`config.mk`:
```
export PLATFORM = ihp-sg13g2
export DESIGN_NAME = spis_mem_sched
export DESIGN_NICKNAME = d
export VERILOG_FILES = /design/src/rtl/spis_mem_sched.sv
export SDC_FILE = /design/constraint.sdc
export NUM_CORES = 1
export LEC_CHECK = 0
export ABC_AREA = 1
export BUFFER_PORTS_ARGS = -buffer_cell sg13g2_buf_1
export CAP_MARGIN = 15
export CELL_PAD_IN_SITES_DETAIL_PLACEMENT = 2
export CELL_PAD_IN_SITES_GLOBAL_PLACEMENT = 2
export CORE_MARGIN = 25
export CORE_UTILIZATION = 34
export CTS_CLUSTER_SIZE = 6
export DETAILED_ROUTE_END_ITERATION = 16
export PLACE_DENSITY = 0.78
export SYNTH_ARGS = -nofsm -noshare
export SYNTH_HDL_FRONTEND = slang
export SYNTH_SLANG_ARGS = --single-unit
export TNS_END_PERCENT = 30
```
`constraint.sdc`:
```
create_clock -name sclk_inv -period 1.75 [get_ports sclk_inv]
set_input_delay 0.0875 -clock sclk_inv [delete_from_list [all_inputs] [get_ports sclk_inv]]
set_output_delay 0.0875 -clock sclk_inv [all_outputs]
set_load 0.02 [all_outputs]
```
`src/rtl/spis_mem_sched.sv`:
```
// Memory-access scheduler between the SPI slave front end and the single-port RAM (read-first, burst-window translation).
// Optional SPIS_MEM_SCHED_ERR_EN: drop overflowing requests and keep sticky err_ovf / saturating ovf_cnt.
module spis_mem_sched #(
  parameter logic [15:0] WRBUF_BASE = 16'h0200,
  parameter logic [15:0] RDBUF_BASE = 16'h1000,
  parameter int unsigned BUF_DEPTH  = 16
) (
  input  logic        sclk_inv,
  input  logic        rst_n,
  input  logic        ss_n,
  input  logic        spi_write,
  input  logic [15:0] spi_wr_addr,
  input  logic [31:0] spi_wdata,
  input  logic        spi_read,
  input  logic [15:0] spi_rd_addr,
  output logic        mem_req,
  output logic        mem_we,
  output logic [15:0] mem_addr,
  output logic [31:0] mem_wdata,
  input  logic [31:0] mem_rdata,
  output logic [31:0] tx_rdata,
  output logic        rd_valid,
  output logic        busy,
  output logic        err_ovf,
  output logic [7:0]  ovf_cnt
);
  localparam int unsigned PTR_W = $clog2(BUF_DEPTH);

  typedef enum logic [1:0] {IDLE, WRITE, READ, RDATA} state_t;
  state_t state, state_nxt;

  logic              wr_q, rd_q;
  logic              wr_edge, rd_edge, wr_take, rd_take;
  logic              wr_pend, rd_pend;
  logic [15:0]       wr_addr_l, rd_addr_l;
  logic [31:0]       wdata_l;
  logic [PTR_W-1:0]  wr_ptr, rd_ptr;
  logic              enter_wr, enter_rd;
  logic              wr_is_buf, rd_is_buf;
  logic [15:0]       wr_xlat, rd_xlat;

  assign wr_edge   = spi_write & ~wr_q & ~ss_n;
  assign rd_edge   = spi_read  & ~rd_q & ~ss_n;
  assign enter_wr  = (state_nxt == WRITE);
  assign enter_rd  = (state_nxt == READ);
  assign wr_is_buf = (wr_addr_l == WRBUF_BASE);
  assign rd_is_buf = (rd_addr_l == RDBUF_BASE);
  assign wr_xlat   = wr_is_buf ? WRBUF_BASE + 16'(wr_ptr) : wr_addr_l;
  assign rd_xlat   = rd_is_buf ? RDBUF_BASE + 16'(rd_ptr) : rd_addr_l;

`ifdef SPIS_MEM_SCHED_ERR_EN
  logic wr_ovf, rd_ovf;
  assign wr_ovf  = wr_edge & wr_pend & ~enter_wr;
  assign rd_ovf  = rd_edge & rd_pend & ~enter_rd;
  assign wr_take = wr_edge & ~wr_ovf;
  assign rd_take = rd_edge & ~rd_ovf;

  always_ff @(posedge sclk_inv or negedge rst_n) begin
    if (!rst_n) begin
      err_ovf <= 1'b0;
      ovf_cnt <= '0;
    end else if (wr_ovf || rd_ovf) begin
      err_ovf <= 1'b1;
      if (ovf_cnt != '1) ovf_cnt <= ovf_cnt + 8'd1;
    end
  end
`else
  assign wr_take = wr_edge;
  assign rd_take = rd_edge;
  assign err_ovf = 1'b0;
  assign ovf_cnt = '0;
`endif

  always_ff @(posedge sclk_inv or negedge rst_n) begin
    if (!rst_n) state <= IDLE;
    else        state <= state_nxt;
  end

  always_comb begin
    state_nxt = state;
    if (ss_n) begin
      state_nxt = IDLE;
    end else begin
      case (state)
        IDLE:    if (rd_pend) state_nxt = READ; else if (wr_pend) state_nxt = WRITE;
        READ:    state_nxt = RDATA;
        RDATA:   state_nxt = wr_pend ? WRITE : (rd_pend ? READ : IDLE);
        WRITE:   state_nxt = rd_pend ? READ : (wr_pend ? WRITE : IDLE);
        default: state_nxt = IDLE;
      endcase
    end
  end

  always_comb begin
    mem_req = (state == READ) || (state == WRITE);
    mem_we  = (state == WRITE);
    busy    = (state != IDLE) || wr_pend || rd_pend;
  end

  // Pends clear on entry to the serving state, so a pend seen while in WRITE/RDATA is always a fresh request.
  always_ff @(posedge sclk_inv or negedge rst_n) begin
    if (!rst_n) begin
      wr_q      <= 1'b0;
      rd_q      <= 1'b0;
      wr_pend   <= 1'b0;
      rd_pend   <= 1'b0;
      wr_addr_l <= '0;
      rd_addr_l <= '0;
      wdata_l   <= '0;
      wr_ptr    <= '0;
      rd_ptr    <= '0;
    end else begin
      wr_q <= spi_write;
      rd_q <= spi_read;
      if (ss_n) begin
        wr_pend <= 1'b0;
        rd_pend <= 1'b0;
        wr_ptr  <= '0;
        rd_ptr  <= '0;
      end else begin
        if (enter_wr) begin
          wr_pend <= 1'b0;
          if (wr_is_buf) wr_ptr <= wr_ptr + 1'b1;
        end
        if (enter_rd) begin
          rd_pend <= 1'b0;
          if (rd_is_buf) rd_ptr <= rd_ptr + 1'b1;
        end
        if (wr_take) begin
          wr_pend   <= 1'b1;
          wr_addr_l <= spi_wr_addr;
          wdata_l   <= spi_wdata;
        end
        if (rd_take) begin
          rd_pend   <= 1'b1;
          rd_addr_l <= spi_rd_addr;
        end
      end
    end
  end

  always_ff @(posedge sclk_inv or negedge rst_n) begin
    if (!rst_n) begin
      mem_addr  <= '0;
      mem_wdata <= '0;
      tx_rdata  <= '0;
      rd_valid  <= 1'b0;
    end else begin
      if (enter_rd) begin
        mem_addr <= rd_xlat;
      end else if (enter_wr) begin
        mem_addr  <= wr_xlat;
        mem_wdata <= wdata_l;
      end
      rd_valid <= (state == RDATA) && !ss_n;
      if ((state == RDATA) && !ss_n) tx_rdata <= mem_rdata;
    end
  end

endmodule

```
`ihp-sg13g2_excerpts/config.mk`:
```
# From ihp-sg13g2/config.mk (excerpt)
# A value set with ?= is a default, which the design's own settings replace.
export DONT_USE_CELLS += \
sg13g2_lgcp_1 \
sg13g2_sighold \
sg13g2_slgcp_1 \
sg13g2_dfrbp_2
export IO_PLACER_V ?= Metal2
export IO_PLACER_H ?= Metal3
export CORE_MARGIN ?= 17.5
export PLACE_DENSITY ?= 0.65
export MIN_ROUTING_LAYER    ?= Metal2
export MAX_ROUTING_LAYER    ?= Metal5
```
`ihp-sg13g2_excerpts/tech.lef`:
```
# From ihp-sg13g2/lef/sg13g2_tech.lef (excerpt)
LAYER Metal1
  TYPE ROUTING ;
  DIRECTION HORIZONTAL ;
  PITCH 0.42 ;
  WIDTH 0.16 ;
END Metal1
LAYER Metal2
  TYPE ROUTING ;
  DIRECTION VERTICAL ;
  PITCH 0.48 ;
  WIDTH 0.20 ;
END Metal2
LAYER Metal3
  TYPE ROUTING ;
  DIRECTION HORIZONTAL ;
  PITCH 0.42 ;
  WIDTH 0.20 ;
END Metal3
LAYER Metal4
  TYPE ROUTING ;
  DIRECTION VERTICAL ;
  PITCH 0.48 ;
  WIDTH 0.20 ;
END Metal4
LAYER Metal5
  TYPE ROUTING ;
  DIRECTION HORIZONTAL ;
  PITCH 0.42 ;
  WIDTH 0.20 ;
END Metal5
# From ihp-sg13g2/lef/sg13g2_stdcell.lef (excerpt)
SITE CoreSite
  CLASS CORE ;
  SIZE 0.48 BY 3.78 ;
END CoreSite
```
`ihp-sg13g2_excerpts/setRC.tcl`:
```
# From ihp-sg13g2/setRC.tcl (excerpt)
# Resistance in kohm and capacitance in pF, per um of wire. Final timing uses extracted values instead.
set_layer_rc -layer Metal2 -resistance 2.53519E-03 -capacitance 1.69121E-04
set_layer_rc -layer Metal3 -resistance 1.54329E-03 -capacitance 1.82832E-04
set_layer_rc -layer Metal4 -resistance 6.31424E-04 -capacitance 1.66454E-04
set_layer_rc -layer Metal5 -resistance 6.84051E-04 -capacitance 8.57431E-05
set_wire_rc -signal -resistance 2.07259E-03 -capacitance 1.73072E-04
set_wire_rc -clock -resistance 2.48603E-03 -capacitance 1.44812E-04
```
`ihp-sg13g2_excerpts/cells.lib`:
```
/* An excerpt, not the whole library; the values are those that the flow read. Cells: for some kinds
   of gate, the type with the most total area after synthesis of run 1. Some cells of the worst
   setup path after synthesis of run 1 are included. Some of that path's arcs have their delay
   table, with only the index points near the path's slews and loads. Of an arc's conditions, only
   those that set its delay on the path are kept. Further tables are examples, with their first few
   index points only. Everything else is left out. */
/* ihp-sg13g2/lib/sg13g2_stdcell_typ_1p20V_25C.lib */
library (sg13g2_stdcell_typ_1p20V_25C) {
  delay_model : table_lookup;
  capacitive_load_unit (1,pf);
  leakage_power_unit : "1pW";
  time_unit : "1ns";
  voltage_unit : "1V";
  input_threshold_pct_fall : 50;
  input_threshold_pct_rise : 50;
  nom_temperature : 25;
  nom_voltage : 1.2;
  output_threshold_pct_fall : 50;
  output_threshold_pct_rise : 50;
  slew_lower_threshold_pct_fall : 20;
  slew_lower_threshold_pct_rise : 20;
  slew_upper_threshold_pct_fall : 80;
  slew_upper_threshold_pct_rise : 80;
  operating_conditions (sg13g2_stdcell_typ_1p20V_25C) {
    process : 1;
    temperature : 25;
    voltage : 1.2;
  }
  power_lut_template (POWER_7x7ds1) {
    variable_1 : input_transition_time;
    variable_2 : total_output_net_capacitance;
  }
  lu_table_template (TIMING_DELAY_7x7ds1) {
    variable_1 : input_net_transition;
    variable_2 : total_output_net_capacitance;
  }
  power_lut_template (passive_POWER_7x1ds1) {
    variable_1 : input_transition_time;
  }
  cell (sg13g2_a21oi_1) {
    area : 9.072;
    cell_leakage_power : 114.477;
    pin (Y) {
      direction : "output";
      function : "!((A1*A2)+B1)";
    }
    pin (A1) {
      direction : "input";
      capacitance : 0.00301392;
      rise_capacitance : 0.00298592;
      fall_capacitance : 0.00304192;
    }
    pin (A2) {
      direction : "input";
      capacitance : 0.00304949;
      rise_capacitance : 0.00309582;
      fall_capacitance : 0.00300316;
    }
    pin (B1) {
      direction : "input";
      capacitance : 0.00287829;
      rise_capacitance : 0.0029488;
      fall_capacitance : 0.00280779;
    }
  }
  cell (sg13g2_buf_4) {
    area : 14.5152;
    pin (X) {
      direction : "output";
      function : "A";
      timing () {
        related_pin : "A";
        timing_sense : positive_unate;
        timing_type : combinational;
        cell_rise (TIMING_DELAY_7x7ds1) {
          index_1 ("0.0186, 0.0966");
          index_2 ("0.001, 0.0936");
          values ( \
            "0.0708627, 0.146472", \
            "0.112562, 0.189354" \
          );
        }
      }
    }
    pin (A) {
      direction : "input";
      capacitance : 0.00370215;
      rise_capacitance : 0.0038592;
      fall_capacitance : 0.00354511;
    }
  }
  cell (sg13g2_dfrbpq_1) {
    area : 48.9888;
    cell_leakage_power : 510.516;
    pin (Q) {
      direction : "output";
      function : "IQ";
      timing () {
        related_pin : "CLK";
        timing_sense : non_unate;
        timing_type : rising_edge;
        cell_fall (TIMING_DELAY_7x7ds1) {
          index_1 ("0.0186, 0.0966");
          index_2 ("0.001, 0.0234");
          values ( \
            "0.154285, 0.209118", \
            "0.191894, 0.246853" \
          );
        }
      }
    }
    pin (CLK) {
      direction : "input";
      capacitance : 0.00276968;
      rise_capacitance : 0.00296935;
      fall_capacitance : 0.00253673;
      internal_power () {
        rise_power (passive_POWER_7x1ds1) {
          index_1 ("0.0186, 0.0966");
          values ( \
            "0.0110468, 0.0106605" \
          );
        }
      }
    }
    pin (D) {
      direction : "input";
      capacitance : 0.00141962;
      rise_capacitance : 0.00140953;
      fall_capacitance : 0.00142972;
    }
    pin (RESET_B) {
      direction : "input";
      capacitance : 0.00508666;
      rise_capacitance : 0.00509659;
      fall_capacitance : 0.00507838;
    }
    ff (IQ,IQN) {
      clear : "RESET_B'";
      clocked_on : "CLK";
      next_state : "D";
    }
  }
  cell (sg13g2_inv_8) {
    area : 18.144;
    pin (Y) {
      direction : "output";
      function : "!(A)";
      timing () {
        related_pin : "A";
        timing_sense : negative_unate;
        timing_type : combinational;
        cell_rise (TIMING_DELAY_7x7ds1) {
          index_1 ("0.0186, 0.0966");
          index_2 ("0.001, 0.1872, 0.312");
          values ( \
            "0.0163317, 0.0846279, 0.12808", \
            "0.0300496, 0.127015, 0.172225" \
          );
        }
      }
    }
    pin (A) {
      direction : "input";
      capacitance : 0.0224507;
      rise_capacitance : 0.0228521;
      fall_capacitance : 0.0220493;
    }
  }
  cell (sg13g2_mux2_1) {
    area : 18.144;
    cell_leakage_power : 246.339;
    pin (X) {
      direction : "output";
      function : "(!S*A0)+(S*A1)";
      timing () {
        related_pin : "S";
        timing_sense : negative_unate;
        timing_type : combinational;
        when : "(A0 * !A1)";
        cell_fall (TIMING_DELAY_7x7ds1) {
          index_1 ("0.0186, 0.0966");
          index_2 ("0.001, 0.0234");
          values ( \
            "0.138607, 0.204684", \
            "0.171992, 0.237997" \
          );
        }
      }
      internal_power () {
        related_pin : "S";
        rise_power (POWER_7x7ds1) {
          index_1 ("0.0186, 0.0966");
          index_2 ("0.001, 0.0234, 0.039");
          values ( \
            "0.00907677, 0.00945737, 0.00948487", \
            "0.00898543, 0.00934673, 0.00940513" \
          );
        }
      }
    }
    pin (A0) {
      direction : "input";
      capacitance : 0.00278055;
      rise_capacitance : 0.00282301;
      fall_capacitance : 0.00273808;
    }
    pin (A1) {
      direction : "input";
      capacitance : 0.00288461;
      rise_capacitance : 0.0029269;
      fall_capacitance : 0.00284232;
    }
    pin (S) {
      direction : "input";
      capacitance : 0.00505031;
      rise_capacitance : 0.00509659;
      fall_capacitance : 0.00500403;
    }
  }
  cell (sg13g2_nand2_1) {
    area : 7.2576;
    cell_leakage_power : 81.2456;
    pin (Y) {
      direction : "output";
      function : "!(A*B)";
    }
    pin (A) {
      direction : "input";
      capacitance : 0.00288593;
      rise_capacitance : 0.00292764;
      fall_capacitance : 0.00284422;
    }
    pin (B) {
      direction : "input";
      capacitance : 0.00297812;
      rise_capacitance : 0.00309603;
      fall_capacitance : 0.0028602;
    }
  }
  cell (sg13g2_nand2_2) {
    area : 10.8864;
    pin (Y) {
      direction : "output";
      function : "!(A*B)";
      timing () {
        related_pin : "A";
        timing_sense : negative_unate;
        timing_type : combinational;
        cell_fall (TIMING_DELAY_7x7ds1) {
          index_1 ("0.0186, 0.0966");
          index_2 ("0.001, 0.0468");
          values ( \
            "0.027759, 0.128487", \
            "0.0486642, 0.169885" \
          );
        }
      }
    }
    pin (A) {
      direction : "input";
      capacitance : 0.00559162;
      rise_capacitance : 0.00568422;
      fall_capacitance : 0.00549903;
    }
    pin (B) {
      direction : "input";
      capacitance : 0.00571313;
      rise_capacitance : 0.00595231;
      fall_capacitance : 0.00547395;
    }
  }
  cell (sg13g2_nor2_1) {
    area : 7.2576;
    cell_leakage_power : 82.9235;
    pin (Y) {
      direction : "output";
      function : "!(A+B)";
    }
    pin (A) {
      direction : "input";
      capacitance : 0.00304068;
      rise_capacitance : 0.00301218;
      fall_capacitance : 0.00306918;
    }
    pin (B) {
      direction : "input";
      capacitance : 0.00291906;
      rise_capacitance : 0.00299277;
      fall_capacitance : 0.00284534;
    }
  }
  cell (sg13g2_nor2_2) {
    area : 10.8864;
    pin (Y) {
      direction : "output";
      function : "!(A+B)";
      timing () {
        related_pin : "B";
        timing_sense : negative_unate;
        timing_type : combinational;
        cell_rise (TIMING_DELAY_7x7ds1) {
          index_1 ("0.0186, 0.0966");
          index_2 ("0.001, 0.0234");
          values ( \
            "0.0310609, 0.0993172", \
            "0.0515849, 0.133242" \
          );
        }
      }
    }
    pin (A) {
      direction : "input";
      capacitance : 0.00580332;
      rise_capacitance : 0.0057576;
      fall_capacitance : 0.00584904;
    }
    pin (B) {
      direction : "input";
      capacitance : 0.00560432;
      rise_capacitance : 0.00575112;
      fall_capacitance : 0.00545751;
    }
  }
}
```
# Word-level counts from Yosys, hierarchy flattened

Index checks and enable logic that the tools add are counted.

Eq/ne operators: 7
Shift-type cells: 0
Bitwise operators: 8
Divide/modulo/power cells: 0
Multiplexer cells: 24
$mul: 0
$lt $le $gt $ge: 0
Add/subtract/negate cells: 4
Reductions and logical operators: 19

Operators by type and width:

| cell                                                                     | number |
|---|---|
| 16-bit two-way mux                                                       | 4 |
| 4-bit two-way mux                                                        | 6 |
| 16-bit by 10-bit equality test with 1-bit output (second input constant) | 1 |
| 16-bit by 13-bit equality test with 1-bit output (second input constant) | 1 |
| 13-bit by 4-bit adder with 14-bit output (first input constant)          | 1 |
| 2-bit two-way mux                                                        | 6 |
| 2-bit nonzero test                                                       | 6 |
| 10-bit by 4-bit adder with 11-bit output (first input constant)          | 1 |
| 2-bit AND reduction                                                      | 5 |
| 4-bit by 1-bit adder with 4-bit output (second input constant)           | 2 |
| 2-bit one-hot mux with 4 select lines                                    | 1 |
| 1-bit two-way mux                                                        | 7 |
| 2-bit equality test (second input constant)                              | 3 |
| 3-bit nonzero test                                                       | 2 |
| 1-bit AND                                                                | 4 |
| 2-bit by 1-bit equality test with 1-bit output (second input constant)   | 2 |
| 1-bit NOT                                                                | 4 |
| 1-bit logical OR                                                         | 3 |
| 2-bit logical NOT                                                        | 1 |
| 1-bit logical AND                                                        | 1 |
| 1-bit logical NOT                                                        | 1 |

Register bits: 159
Bits in read-only memories: 0
Bits of input ports: 101
Bits in latches: 0
Memories: 0
Memory bits (writable): 0

# Longest topological paths before layout

Gate-level depths: netlist of run 1.

Depth in word-level cells: 8
Gate-level depth with buffers: 11
Gate-level depth less buffers: 10

# Worst setup path after synthesis of run 1

No wires, ideal clock.

Path kind: reg-to-reg
Start: reg state[0]
End: reg mem_wdata[29]
Stages on the path, launching flop included: 9
Buffers on the path: 2
Slack: 0.781 ns
Setup time: 0.122 ns
Arrival time: 0.847 ns
Cells stage by stage: dfrbpq_1 -> inv_8 -> nand2_2 -> nand2_2 -> nand2_2 -> nor2_2 -> buf_8 -> buf_4 -> mux2_1

Word-level cells in the longest chain between the ends: 7

Ends and longest elaborated chain:

| item                                    | RTL line | source |
|---|---|---|
| start: declaration                      | 30       | `state_t state, state_nxt;` |
| start signal: assignment                | 76       | `else state <= state_nxt;` |
| 2-bit two-way mux (2 in series)         | 85       | `IDLE: if (rd_pend) state_nxt = READ; else if (wr_pend) state_nxt = WRITE;` |
| 2-bit one-hot mux with 4 select lines * | 84       | `case (state)` |
| 2-bit two-way mux *                     | 81       | `if (ss_n) begin` |
| 2-bit equality test                     | 45       | `assign enter_rd = (state_nxt == READ);` |
| 1-bit NOT (no source line)              | -        |  |
| 2-bit AND reduction (no source line) *  | -        |  |
| end signal: assignment                  | 153      | `mem_wdata <= wdata_l;` |
| end: declaration                        | 19       | `output logic [31:0] mem_wdata,` |

Mark *: on every way between the ends. The rest lies on a longest branch, timed or not.
A chain may end at the register's enable or synchronous reset.

# Worst setup path in the final report of run 1

Start: reg state[1]
End: reg mem_wdata[17]

Same word-level chain as after synthesis.

# Use of the excerpt's cells after synthesis of run 1

Instances and area:

| cell                          | number | area (um2) |
|---|---|---|
| dfrbpq_1                      | 159    | 7789.2 |
| mux2_1                        | 113    | 2050.3 |
| nand2_1                       | 75     | 544.3 |
| nor2_1                        | 57     | 413.7 |
| a21oi_1                       | 22     | 199.6 |
| buf_4                         | 8      | 116.1 |
| nand2_2                       | 6      | 65.3 |
| inv_8                         | 2      | 36.3 |
| nor2_2                        | 2      | 21.8 |
| types not in the excerpt (19) | 106    | 974.3 |
| all cells                     | 550    | 12210.9 |

# Slew, load and delay along the worst setup path after synthesis of run 1

No wires, ideal clock.

Path kind: reg-to-reg
Clock arrival at the launching flip-flop: 0.0000 ns

Arc by arc:

| cell     | timing arc | edge in and out | input transition (ns) | fanout | load capacitance (pF) | cell delay (ns) |
|---|---|---|---|---|---|---|
| dfrbpq_1 | CLK to Q   | rise to fall    | 0.0000                | 1      | 0.0220                | 0.1968 |
| inv_8    | A to Y     | fall to rise    | 0.0748                | 5      | 0.0177                | 0.0342 |
| nand2_2  | A to Y     | rise to fall    | 0.0267                | 4      | 0.0173                | 0.0664 |
| nand2_2  | A to Y     | fall to rise    | 0.0676                | 1      | 0.0060                | 0.0409 |
| nand2_2  | B to Y     | rise to fall    | 0.0319                | 4      | 0.0166                | 0.0724 |
| nor2_2   | B to Y     | fall to rise    | 0.0657                | 1      | 0.0087                | 0.0697 |
| buf_8    | A to X     | rise to rise    | 0.0614                | 8      | 0.0615                | 0.1005 |
| buf_4    | A to X     | rise to rise    | 0.0452                | 10     | 0.0336                | 0.1118 |
| mux2_1   | S to X     | rise to fall    | 0.0509                | 1      | 0.0014                | 0.1537 |

Arrival time: 0.8466 ns
Required time: 1.6279 ns
Slack: 0.7814 ns

==> flow_metrics.env, run 1 <==
export IMPL_worstHoldEndpoint="state[0]"
export IMPL_setup_viol=0
export IMPL_clock_latency_ps=370
export IMPL_hold_depth=4
export IMPL_path_clk_slew_ps=30
export IMPL_worstPathArrival_ps=1680
export IMPL_wl_per_cell_um=40.1
export IMPL_ys_seq_area_share_pct=63.8
export IMPL_r2r_start="state[1]"
export IMPL_antenna_cells=0
export IMPL_drt_iter0_markers=236
export IMPL_grt_usage_pct=8.50
export IMPL_numCtsBuffers=49
export IMPL_grt_ovfl_total=0
export IMPL_gp_congestion=0.619
export IMPL_numClockSinks=159
export IMPL_yosys_top_cells_count="dfrbpq_1 (159), mux2_1 (113), nand2_1 (75), nor2_1 (57)"
export IMPL_dr_pass1_iters=4
export IMPL_final_layout_size_suffix_gt1_share_pct=7.73
export IMPL_cts_tree="done"
export IMPL_vias=5484
export IMPL_fin_skew_ps=13.4
export IMPL_place_port_buffers=184
export IMPL_ys_warn_count=1
export IMPL_max_vdd_ir_drop_mv=7.26
export IMPL_synth_most_common_cell="dfrbpq_1"
export IMPL_drv_fanout=1
export IMPL_r2r_cells=7
export IMPL_fmax_mhz=701
export IMPL_violations="max-fanout violations"
export IMPL_hpwl_um=24900
export IMPL_rsz0062_at_grt="false"
export IMPL_worst_pin_slew_ps=319
export IMPL_syn_instance_count=550
export IMPL_stdcell_area_mm2=0.0168
export IMPL_yosysUniqueCellTypes=28
export IMPL_leakage_nw=1260
export IMPL_synth_ff_type="dfrbpq_1"
export IMPL_ys_top_cells_by_area="dfrbpq_1 (64%), mux2_1 (17%), nand2_1 (4.5%)"
export IMPL_placed_area_mm2=0.0137
export IMPL_fin_nets=1021
export IMPL_critPathLaunchType="flop"
export IMPL_vias_per_cell=5.97
export IMPL_status="finished, violations left"
export IMPL_rr_endpoint="mem_wdata[17]"
export IMPL_antenna_found_initial=0
export IMPL_clock_path_buffers=3
export IMPL_min_from="ss_n"
export IMPL_ant_nets=0
export IMPL_root_buffer="buf_8"
export IMPL_grt_max_degree=17
export IMPL_fp_coreArea_mm2=0.0349
export IMPL_path_class="reg2reg"
export IMPL_avgSynthCellArea_um2=22.2
export IMPL_grt_pass1_wl_um=54000
export IMPL_rrSetupSlack_ps=320
export IMPL_synthDominantCellAreaShare_pct=63.8
export IMPL_num_tap_cells=0
export IMPL_ios=194
export IMPL_cts_htree_levels=5
export IMPL_post_route_drc_count=0
export IMPL_whs_ps=60.5
export IMPL_finalCritPeriodShare_pct=81.5
export IMPL_end_kind="flop"
export IMPL_finalCriticalPeriod_ps=1430
export IMPL_die_area_mm2=0.0574
export IMPL_grt_pass1_vias=6207
export IMPL_row_count=49
export IMPL_die_w_um=240
export IMPL_die_h_um=240
export IMPL_hold_violations=0
export IMPL_netlist_area_mm2=0.0122
export IMPL_hp_class="in2reg"
export IMPL_area_delta_synth_final_pct=37.5
export IMPL_cts_resized=0
export IMPL_synth_top_cell_by_area="dfrbpq_1"
export IMPL_slew_headroom_pct=87.3
export IMPL_tns_ps=0
export IMPL_power_density_mw_per_mm2=756
export IMPL_crit_required_ps=2000
export IMPL_cap_violations=0
export IMPL_crit_fanout=8
export IMPL_initial_core_util_pct=34.9
export IMPL_final_max_slew_viol_count=0
export IMPL_ys_ff_latch=159
export IMPL_wirelength_um=36900
-- how the worst max path moves through the flow --
stage | slack (ps) | to | depth (start not counted) | startpoint
global placement | 410 | tx_rdata[8] | 6 | ss_n
finish | 320 | mem_wdata[17] | 7 | state[1]
floorplan | 780 | mem_wdata[29] | 8 | state[0]
CTS | 360 | mem_wdata[12] | 7 | state[1]
global route | 210 | wr_ptr[1] | 9 | state[1]
detailed placement | 350 | tx_rdata[25] | 6 | ss_n
-- stage by stage --
stage	cells	setup slack [ps]	power (W)	util [%]
finish	919	324	0.0127	48.0
CTS	919	358	0.0126	48.0
global placement	771	414	0.00840	39.1
global route	919	213	0.0131	48.0
detailed placement	771	351	0.00849	39.1
floorplan	558	781	0.00760	-
-- cell type report --
cell class,count,area (um^2)
Fill cell,2074,18200
Sequential cell,159,7790
Clock buffer,49,1500
Tie cell,9,65.3
Multi-Input combinational cell,329,3820
Clock inverter,1,5.44
Inverter,29,191
Timing Repair Buffer,343,3410
-- kinds of logic (layout without fill, tap and decap cells) --
kind of cell           after synthesis  count (layout)  share of synthesized area (%)
AO/OA/AOI/OAI                       32              32                           2.51
XOR/XNOR                             2               2                          0.238
buffers and inverters               61             422                           4.86
flip-flops                         159             159                           63.8
multiplexers                       113             113                           16.8
other                                1               9                         0.0594
AND/OR/NAND/NOR                    182             182                           11.8
-- state kept, by name (all words and copies together) (netlist names), 2 cells and up --
name / count
mem_wdata: 32
tx_rdata: 32
wdata_l: 32
mem_addr: 16
rd_addr_l: 16
wr_addr_l: 16
rd_ptr: 4
wr_ptr: 4
state: 2
-- per-layer routing --
metal	share of wire, %	up-vias	wire length (um)	global-route usage (%)
Metal5	0	-	0	0
Metal4	0.97	0	358	0
Metal3	41	53	15200	12.5
Metal2	58	2741	21300	22.7
Metal1	-	2690	-	-
-- worst max-delay path: stages (launching register included) --
cell and delay (ps):
dfrbpq_1 250, inv_1 120, a21oi_2 80, nand2_2 100, nor2_2 160, buf_2 210
buf_2 190, mux2_1 200
-- report_power, final --
group | internal [W] | switching (W)
clock network | 0.00271 | 0.00127
logic | 0.000865 | 0.00120
registers | 0.00620 | 0.000431
-- placed cells by master, fill, tap and decap left out, types with 3 or more instances in the layout --
master / instances
buf_4: 3
dfrbpq_1: 159
tielo: 9
buf_1: 237
buf_8: 33
dlygate4sd3_1: 98
buf_16: 16
nand2_1: 75
mux2_1: 113
nand3_1: 25
inv_1: 26
a21oi_1: 22
nand2b_1: 3
buf_2: 5
o21ai_1: 7
nand2_2: 6
nor2_1: 57
nor2b_1: 3
nor3_1: 6
-- what timing repair did --
item / CTS / global route
endpoints found under the hold margin: 99 / 0
setup endpoints to repair: 0 / 0
hold buffers: 98 / 0
setup buffers: 0 / 0
Note: power is estimated with default switching activity, not from simulation.
==> inputs of run 2 (changes only) <==
Settings changed: CORE_UTILIZATION 34 to 33, PLACE_DENSITY 0.78 to 0.8.
Clock period 1.75 ns to 1.23 ns, I/O delays scaled along.
==> flow_metrics.env, run 2 (same netlist as run 1, synthesis figures left out) <==
export IMPL_status="finished, violations left"
export IMPL_violations="max-fanout violations"
export IMPL_path_buf_inv=3
export IMPL_grt_max_degree=17
export IMPL_final_common_cell="buf_1"
export IMPL_slew_headroom_pct=88.9
export IMPL_hp_class="in2async"
export IMPL_end_kind="flop"
export IMPL_finalCriticalPeriod_ps=1180
export IMPL_cap_violations=0
export IMPL_grt_pass1_wl_um=52600
export IMPL_initial_core_util_pct=33.7
export IMPL_crit_top_cell="nand2_2"
export IMPL_r2r_cells=8
export IMPL_vias_per_cell=5.82
export IMPL_crit_cells=8
export IMPL_p_seq_share_pct=52.1
export IMPL_wirelength_um=36600
export IMPL_critPathLaunchType="flop"
export IMPL_drt_iter0_markers=265
export IMPL_fin_nets=1034
export IMPL_path_cells="inv_8 > nand2_2 > nand2_2 > nand2_2 > nor2_2 > buf_8 > buf_1 > mux2_1"
export IMPL_worstPathArrival_ps=1420
export IMPL_post_route_drc_count=0
export IMPL_die_w_um=242
export IMPL_die_area_mm2=0.0587
export IMPL_wl_per_cell_um=39.3
export IMPL_pwr_share_comb_pct=16.2
export IMPL_place_port_buffers=184
export IMPL_reg_largest_list="mem_wdata x32, tx_rdata x32, wdata_l x32"
export IMPL_grt_busiest_layer="Metal2"
export IMPL_critPathSlowestCell="mux2_1"
export IMPL_grt_ovfl_total=0
export IMPL_num_tap_cells=0
export IMPL_ant_nets=0
export IMPL_fillCellCount=2160
export IMPL_numClockSinks=159
export IMPL_hpwl_um=24400
export IMPL_p_int_w=0.0139
export IMPL_row_count=50
export IMPL_hold_violations=0
export IMPL_clock_path_buffers=3
export IMPL_antenna_found_initial=0
export IMPL_gp_congestion=0.592
export IMPL_leakage_nw=1330
export IMPL_path_clk_slew_ps=30
export IMPL_finalCritPeriodShare_pct=96.0
export IMPL_grtUsagemetal4_pct=0.171
export IMPL_p_switching_w=0.00418
export IMPL_max_vdd_ir_drop_mv=11.4
export IMPL_root_buffer="buf_8"
export IMPL_antenna_cells=0
export IMPL_crit_required_ps=1470
export IMPL_critPathMaxStageDelay_ps=230
export IMPL_grt_usage_pct=8.21
export IMPL_metal2_usage_pct=21.6
export IMPL_crit_fanout=7
export IMPL_setup_viol=0
export IMPL_rsz0062_at_grt="true"
export IMPL_vias=5426
export IMPL_cp_top_family="buffers and inverters"
export IMPL_final_max_slew_viol_count=0
export IMPL_path_class="reg2reg"
export IMPL_grt_pass1_vias=6059
export IMPL_fp_coreArea_mm2=0.0362
export IMPL_tns_ps=0
export IMPL_drv_fanout=1
export IMPL_clock_latency_ps=370
export IMPL_metal3_usage_pct=12.1
export IMPL_cts_htree_levels=5
export IMPL_worst_pin_slew_ps=278
export IMPL_layout_common_cells="buf_1 (228), dfrbpq_1 (158), mux2_1 (113), dlygate4sd3_1 (99), nand2_1 (75)"
export IMPL_fin_skew_ps=8.95
export IMPL_fmax_mhz=847
export IMPL_power_density_mw_per_mm2=1070
export IMPL_die_h_um=242
export IMPL_area_delta_synth_final_pct=39.2
export IMPL_cts_tree="done"
export IMPL_numCtsBuffers=49
export IMPL_ios=194
export IMPL_dr_pass1_iters=4
export IMPL_switching_share_pct=23.1
export IMPL_final_layout_size_suffix_gt1_share_pct=10.1
export IMPL_clock_power_share_pct=31.7
export IMPL_postLayoutCoreUtil_pct=47.0
-- run 2: cell count changes in the layout (fill, tap and decap cells not counted), sizes merged --
cell         delta
buf            +12
dlygate4sd3     +1
-- run 2: per-layer routing --
layer / routed length, um / part of all wire (%)
Metal3: 15400 / 42
Metal4: 492 / 1.3
Metal5: 0 / 0
Metal2: 20700 / 56
-- run 2: final cells by class --
cell class | count | area, um^2 | share of cell area [%]
Clock inverter | 1 | 5.44 | 0.0320
Tie cell | 9 | 65.3 | 0.384
Clock buffer | 49 | 1500 | 8.85
Sequential cell | 159 | 7790 | 45.8
Timing Repair Buffer | 356 | 3620 | 21.3
Inverter | 29 | 192 | 1.13
Multi-Input combinational cell | 329 | 3820 | 22.5
-- run 2: timing repair --
action | in CTS | in global routing
setup buffers | 0 | 4
hold buffers | 99 | 0
endpoints found under the setup margin | 0 | 27
resized for setup | 0 | 5
hold endpoints to repair | 99 | 0
-- run 2: per-stage QoR --
step	instances	power, W	instance area (um^2)	setup WS (ps)	hold WS (ps)
CTS	928	0.0180	17000	43.4	83.4
global route	932	0.0188	17000	-21.5	103
global placement	779	0.0120	13800	96.0	197
detailed placement	779	0.0121	13800	44.1	190
floorplan	558	0.0108	12300	261	93.7
finish	932	0.0181	17000	48.8	80.4
-- run 2: power by group through the flow --
stage	clock, W	sequential [W]	combinational, W
after floorplan	0	0.00984	0.000967
after global placement	0	0.00938	0.00260
after detailed placement	0	0.00943	0.00266
after CTS	0.00568	0.00940	0.00289
after global routing	0.00602	0.00957	0.00319
final	0.00575	0.00944	0.00294
-- run 2: path summary, 6_finish.rpt --
kind / from / slack [ps] / to
min in group sclk_inv: spi_write / 190 / wr_q
max: state[0] / 50 / mem_wdata[3]
min: rst_n / 80 / wdata_l[30]
max reg2reg: state[0] / 50 / mem_wdata[3]
min reg2reg: wdata_l[0] / 290 / mem_wdata[0]
max in group asynchronous: rst_n / 700 / tx_rdata[7]
==> inputs of run 3 (changes only) <==
Settings changed: CORE_UTILIZATION 33 to 34, CTS_BUF_LIST from default to sg13g2_buf_8, GPL_TIMING_DRIVEN from default to 0, PLACE_DENSITY 0.8 to 0.82.
==> flow_metrics.env, run 3 (same netlist as run 1, synthesis figures left out) <==
export IMPL_numCtsBuffers=49
export IMPL_path_clk_slew_ps=30
export IMPL_r2r_cells=9
export IMPL_final_cells=938
export IMPL_clock_path_buffers=3
export IMPL_p_switching_w=0.00382
export IMPL_place_port_buffers=183
export IMPL_power_density_mw_per_mm2=999
export IMPL_max_vdd_ir_drop_mv=18.5
export IMPL_grt_max_degree=17
export IMPL_slew_headroom_pct=89.2
export IMPL_fin_skew_ps=6.37
export IMPL_place_ws_ps=-281
export IMPL_hold_depth=3
export IMPL_final_setup_worst_slack_ps=76.0
export IMPL_p_int_w=0.0130
export IMPL_post_route_drc_count=0
export IMPL_critPathMaxStageDelay_ps=230
export IMPL_cap_violations=0
export IMPL_drv_fanout=1
export IMPL_wirelength_um=35900
export IMPL_fmax_mhz=867
export IMPL_crit_required_ps=1410
export IMPL_final_max_slew_viol_count=0
export IMPL_grt_usage_pct=8.26
export IMPL_gp_congestion=0.590
export IMPL_layout_common_cells="buf_1 (227), dfrbpq_1 (157), mux2_1 (113), dlygate4sd3_1 (99), nand2_1 (72)"
export IMPL_die_h_um=240
export IMPL_crit_end="wdata_l[30]"
export IMPL_grt_pass1_vias=6168
export IMPL_cts_tree="done"
export IMPL_p_seq_share_pct=55.7
export IMPL_status="finished, violations left"
export IMPL_fillCellCount=2087
export IMPL_finalCriticalPeriod_ps=1150
export IMPL_fin_nets=1040
export IMPL_pwr_share_comb_pct=17.6
export IMPL_leakage_nw=1250
export IMPL_vias_per_cell=5.74
export IMPL_multi_input_area_mm2=0.00384
export IMPL_num_tap_cells=0
export IMPL_rsz0062_at_grt="true"
export IMPL_crit_top_cell="buf_1"
export IMPL_initial_core_util_pct=34.9
export IMPL_vias=5381
export IMPL_dr_wl_metal4_um=387
export IMPL_hpwl_um=25100
export IMPL_reg_largest_list="mem_wdata x32, tx_rdata x32, wdata_l x32"
export IMPL_clock_latency_ps=300
export IMPL_numClockSinks=159
export IMPL_critPathLaunchType="input pin"
export IMPL_startpoint="ss_n"
export IMPL_hp_class="in2reg"
export IMPL_violations="max-fanout violations"
export IMPL_path_cells="buf_8 > buf_1 > inv_2 > nand3b_1 > buf_2 > buf_4 > buf_1 > mux2_1"
export IMPL_final_common_cell="buf_1"
export IMPL_antenna_cells=0
export IMPL_grt_ovfl_total=0
export IMPL_tns_ps=0
export IMPL_ant_nets=0
export IMPL_wl_per_cell_um=38.3
export IMPL_hold_violations=0
export IMPL_wl_metal2_um=19700
export IMPL_clock_power_share_pct=26.8
export IMPL_worst_pin_slew_ps=271
export IMPL_root_buffer="buf_8"
export IMPL_setup_viol=0
export IMPL_area_delta_synth_final_pct=38.1
export IMPL_row_count=49
export IMPL_die_area_mm2=0.0574
export IMPL_ios=194
export IMPL_r2r_start="state[0]"
export IMPL_path_class="in2reg"
export IMPL_antenna_found_initial=0
export IMPL_wl_metal3_um=15800
export IMPL_finalCritPeriodShare_pct=93.8
export IMPL_fp_coreArea_mm2=0.0349
export IMPL_seq_area_mm2=0.00779
export IMPL_rrSetupSlack_ps=80
export IMPL_switching_share_pct=22.7
export IMPL_cts_htree_levels=5
export IMPL_crit_fanout=8
export IMPL_grt_pass1_wl_um=52500
export IMPL_final_layout_size_suffix_gt1_share_pct=11.3
export IMPL_drt_iter0_markers=199
export IMPL_die_w_um=240
export IMPL_end_kind="flop"
export IMPL_dpl_cell_count=787
export IMPL_worstPathArrival_ps=1330
export IMPL_critPathSlowestCell="buf_1"
export IMPL_rr_endpoint="mem_wdata[30]"
export IMPL_dr_pass1_iters=4
## run 3: changes by cell type in the layout (fill, tap and decap cells not counted), sizes merged
cell	change
buf	+6
## run 3: layer usage
layer,up-vias,part of all wire [%],track usage (%)
Metal5,-,0,0
Metal4,0,1.1,0
Metal3,47,44,13.0
Metal2,2602,55,20.9
Metal1,2732,-,-
## run 3: cell type report
| cell class | instances | area share [%] |
|---|---|---|
| plain buffers | 32 | 2.52 |
| clock buffers | 49 | 6.85 |
| clock inverters | 1 | 0.0323 |
| inverters | 29 | 1.14 |
| multi-input cells | 329 | 22.8 |
| flip-flops and latches | 159 | 46.2 |
| tie cells | 9 | 0.387 |
| repair buffers | 330 | 20.1 |
## run 3: timing repair
action                                 in CTS  in global routing
pin swaps                                   2                  1
setup buffers                               0                  2
setup endpoints to repair                  63                 52
endpoints found under the hold margin     101                  0
resized for setup                          24                 11
hold buffers                               99                  0
## run 3: critical path, delay by kind of cell
family	cells	cell delay [ps]
AND/OR/NAND/NOR	1	80
multiplexers	1	210
buffers and inverters	6	980
## run 3: how the worst min path moves through the flow
stage | slack [ps] | from | endpoint
detailed placement | 170 | spi_write | wr_q
CTS | 130 | ss_n | state[1]
floorplan | 90 | spi_read | rd_q
finish | 160 | ss_n | state[1]
global placement | 160 | spi_read | rd_q
global route | 150 | ss_n | state[1]
## run 3: power by group through the flow
stage	combinational [W]	clock, W	sequential, W
after global routing	0.00321	0.00481	0.00950
after CTS	0.00294	0.00452	0.00935
after global placement	0.00262	0	0.00942
final	0.00296	0.00452	0.00938
after floorplan	0.000967	0	0.00984
after detailed placement	0.00270	0	0.00939
## run 3: per-stage QoR
step,total power [W],cell area [um^2],utilization [%],hold WS (ps)
finish,0.0169,16900,48.3,157
global route,0.0175,16900,48.3,149
CTS,0.0168,16800,48.1,133
detailed placement,0.0121,13900,39.9,166
global placement,0.0120,13600,38.9,163
floorplan,0.0108,12300,-,93.7
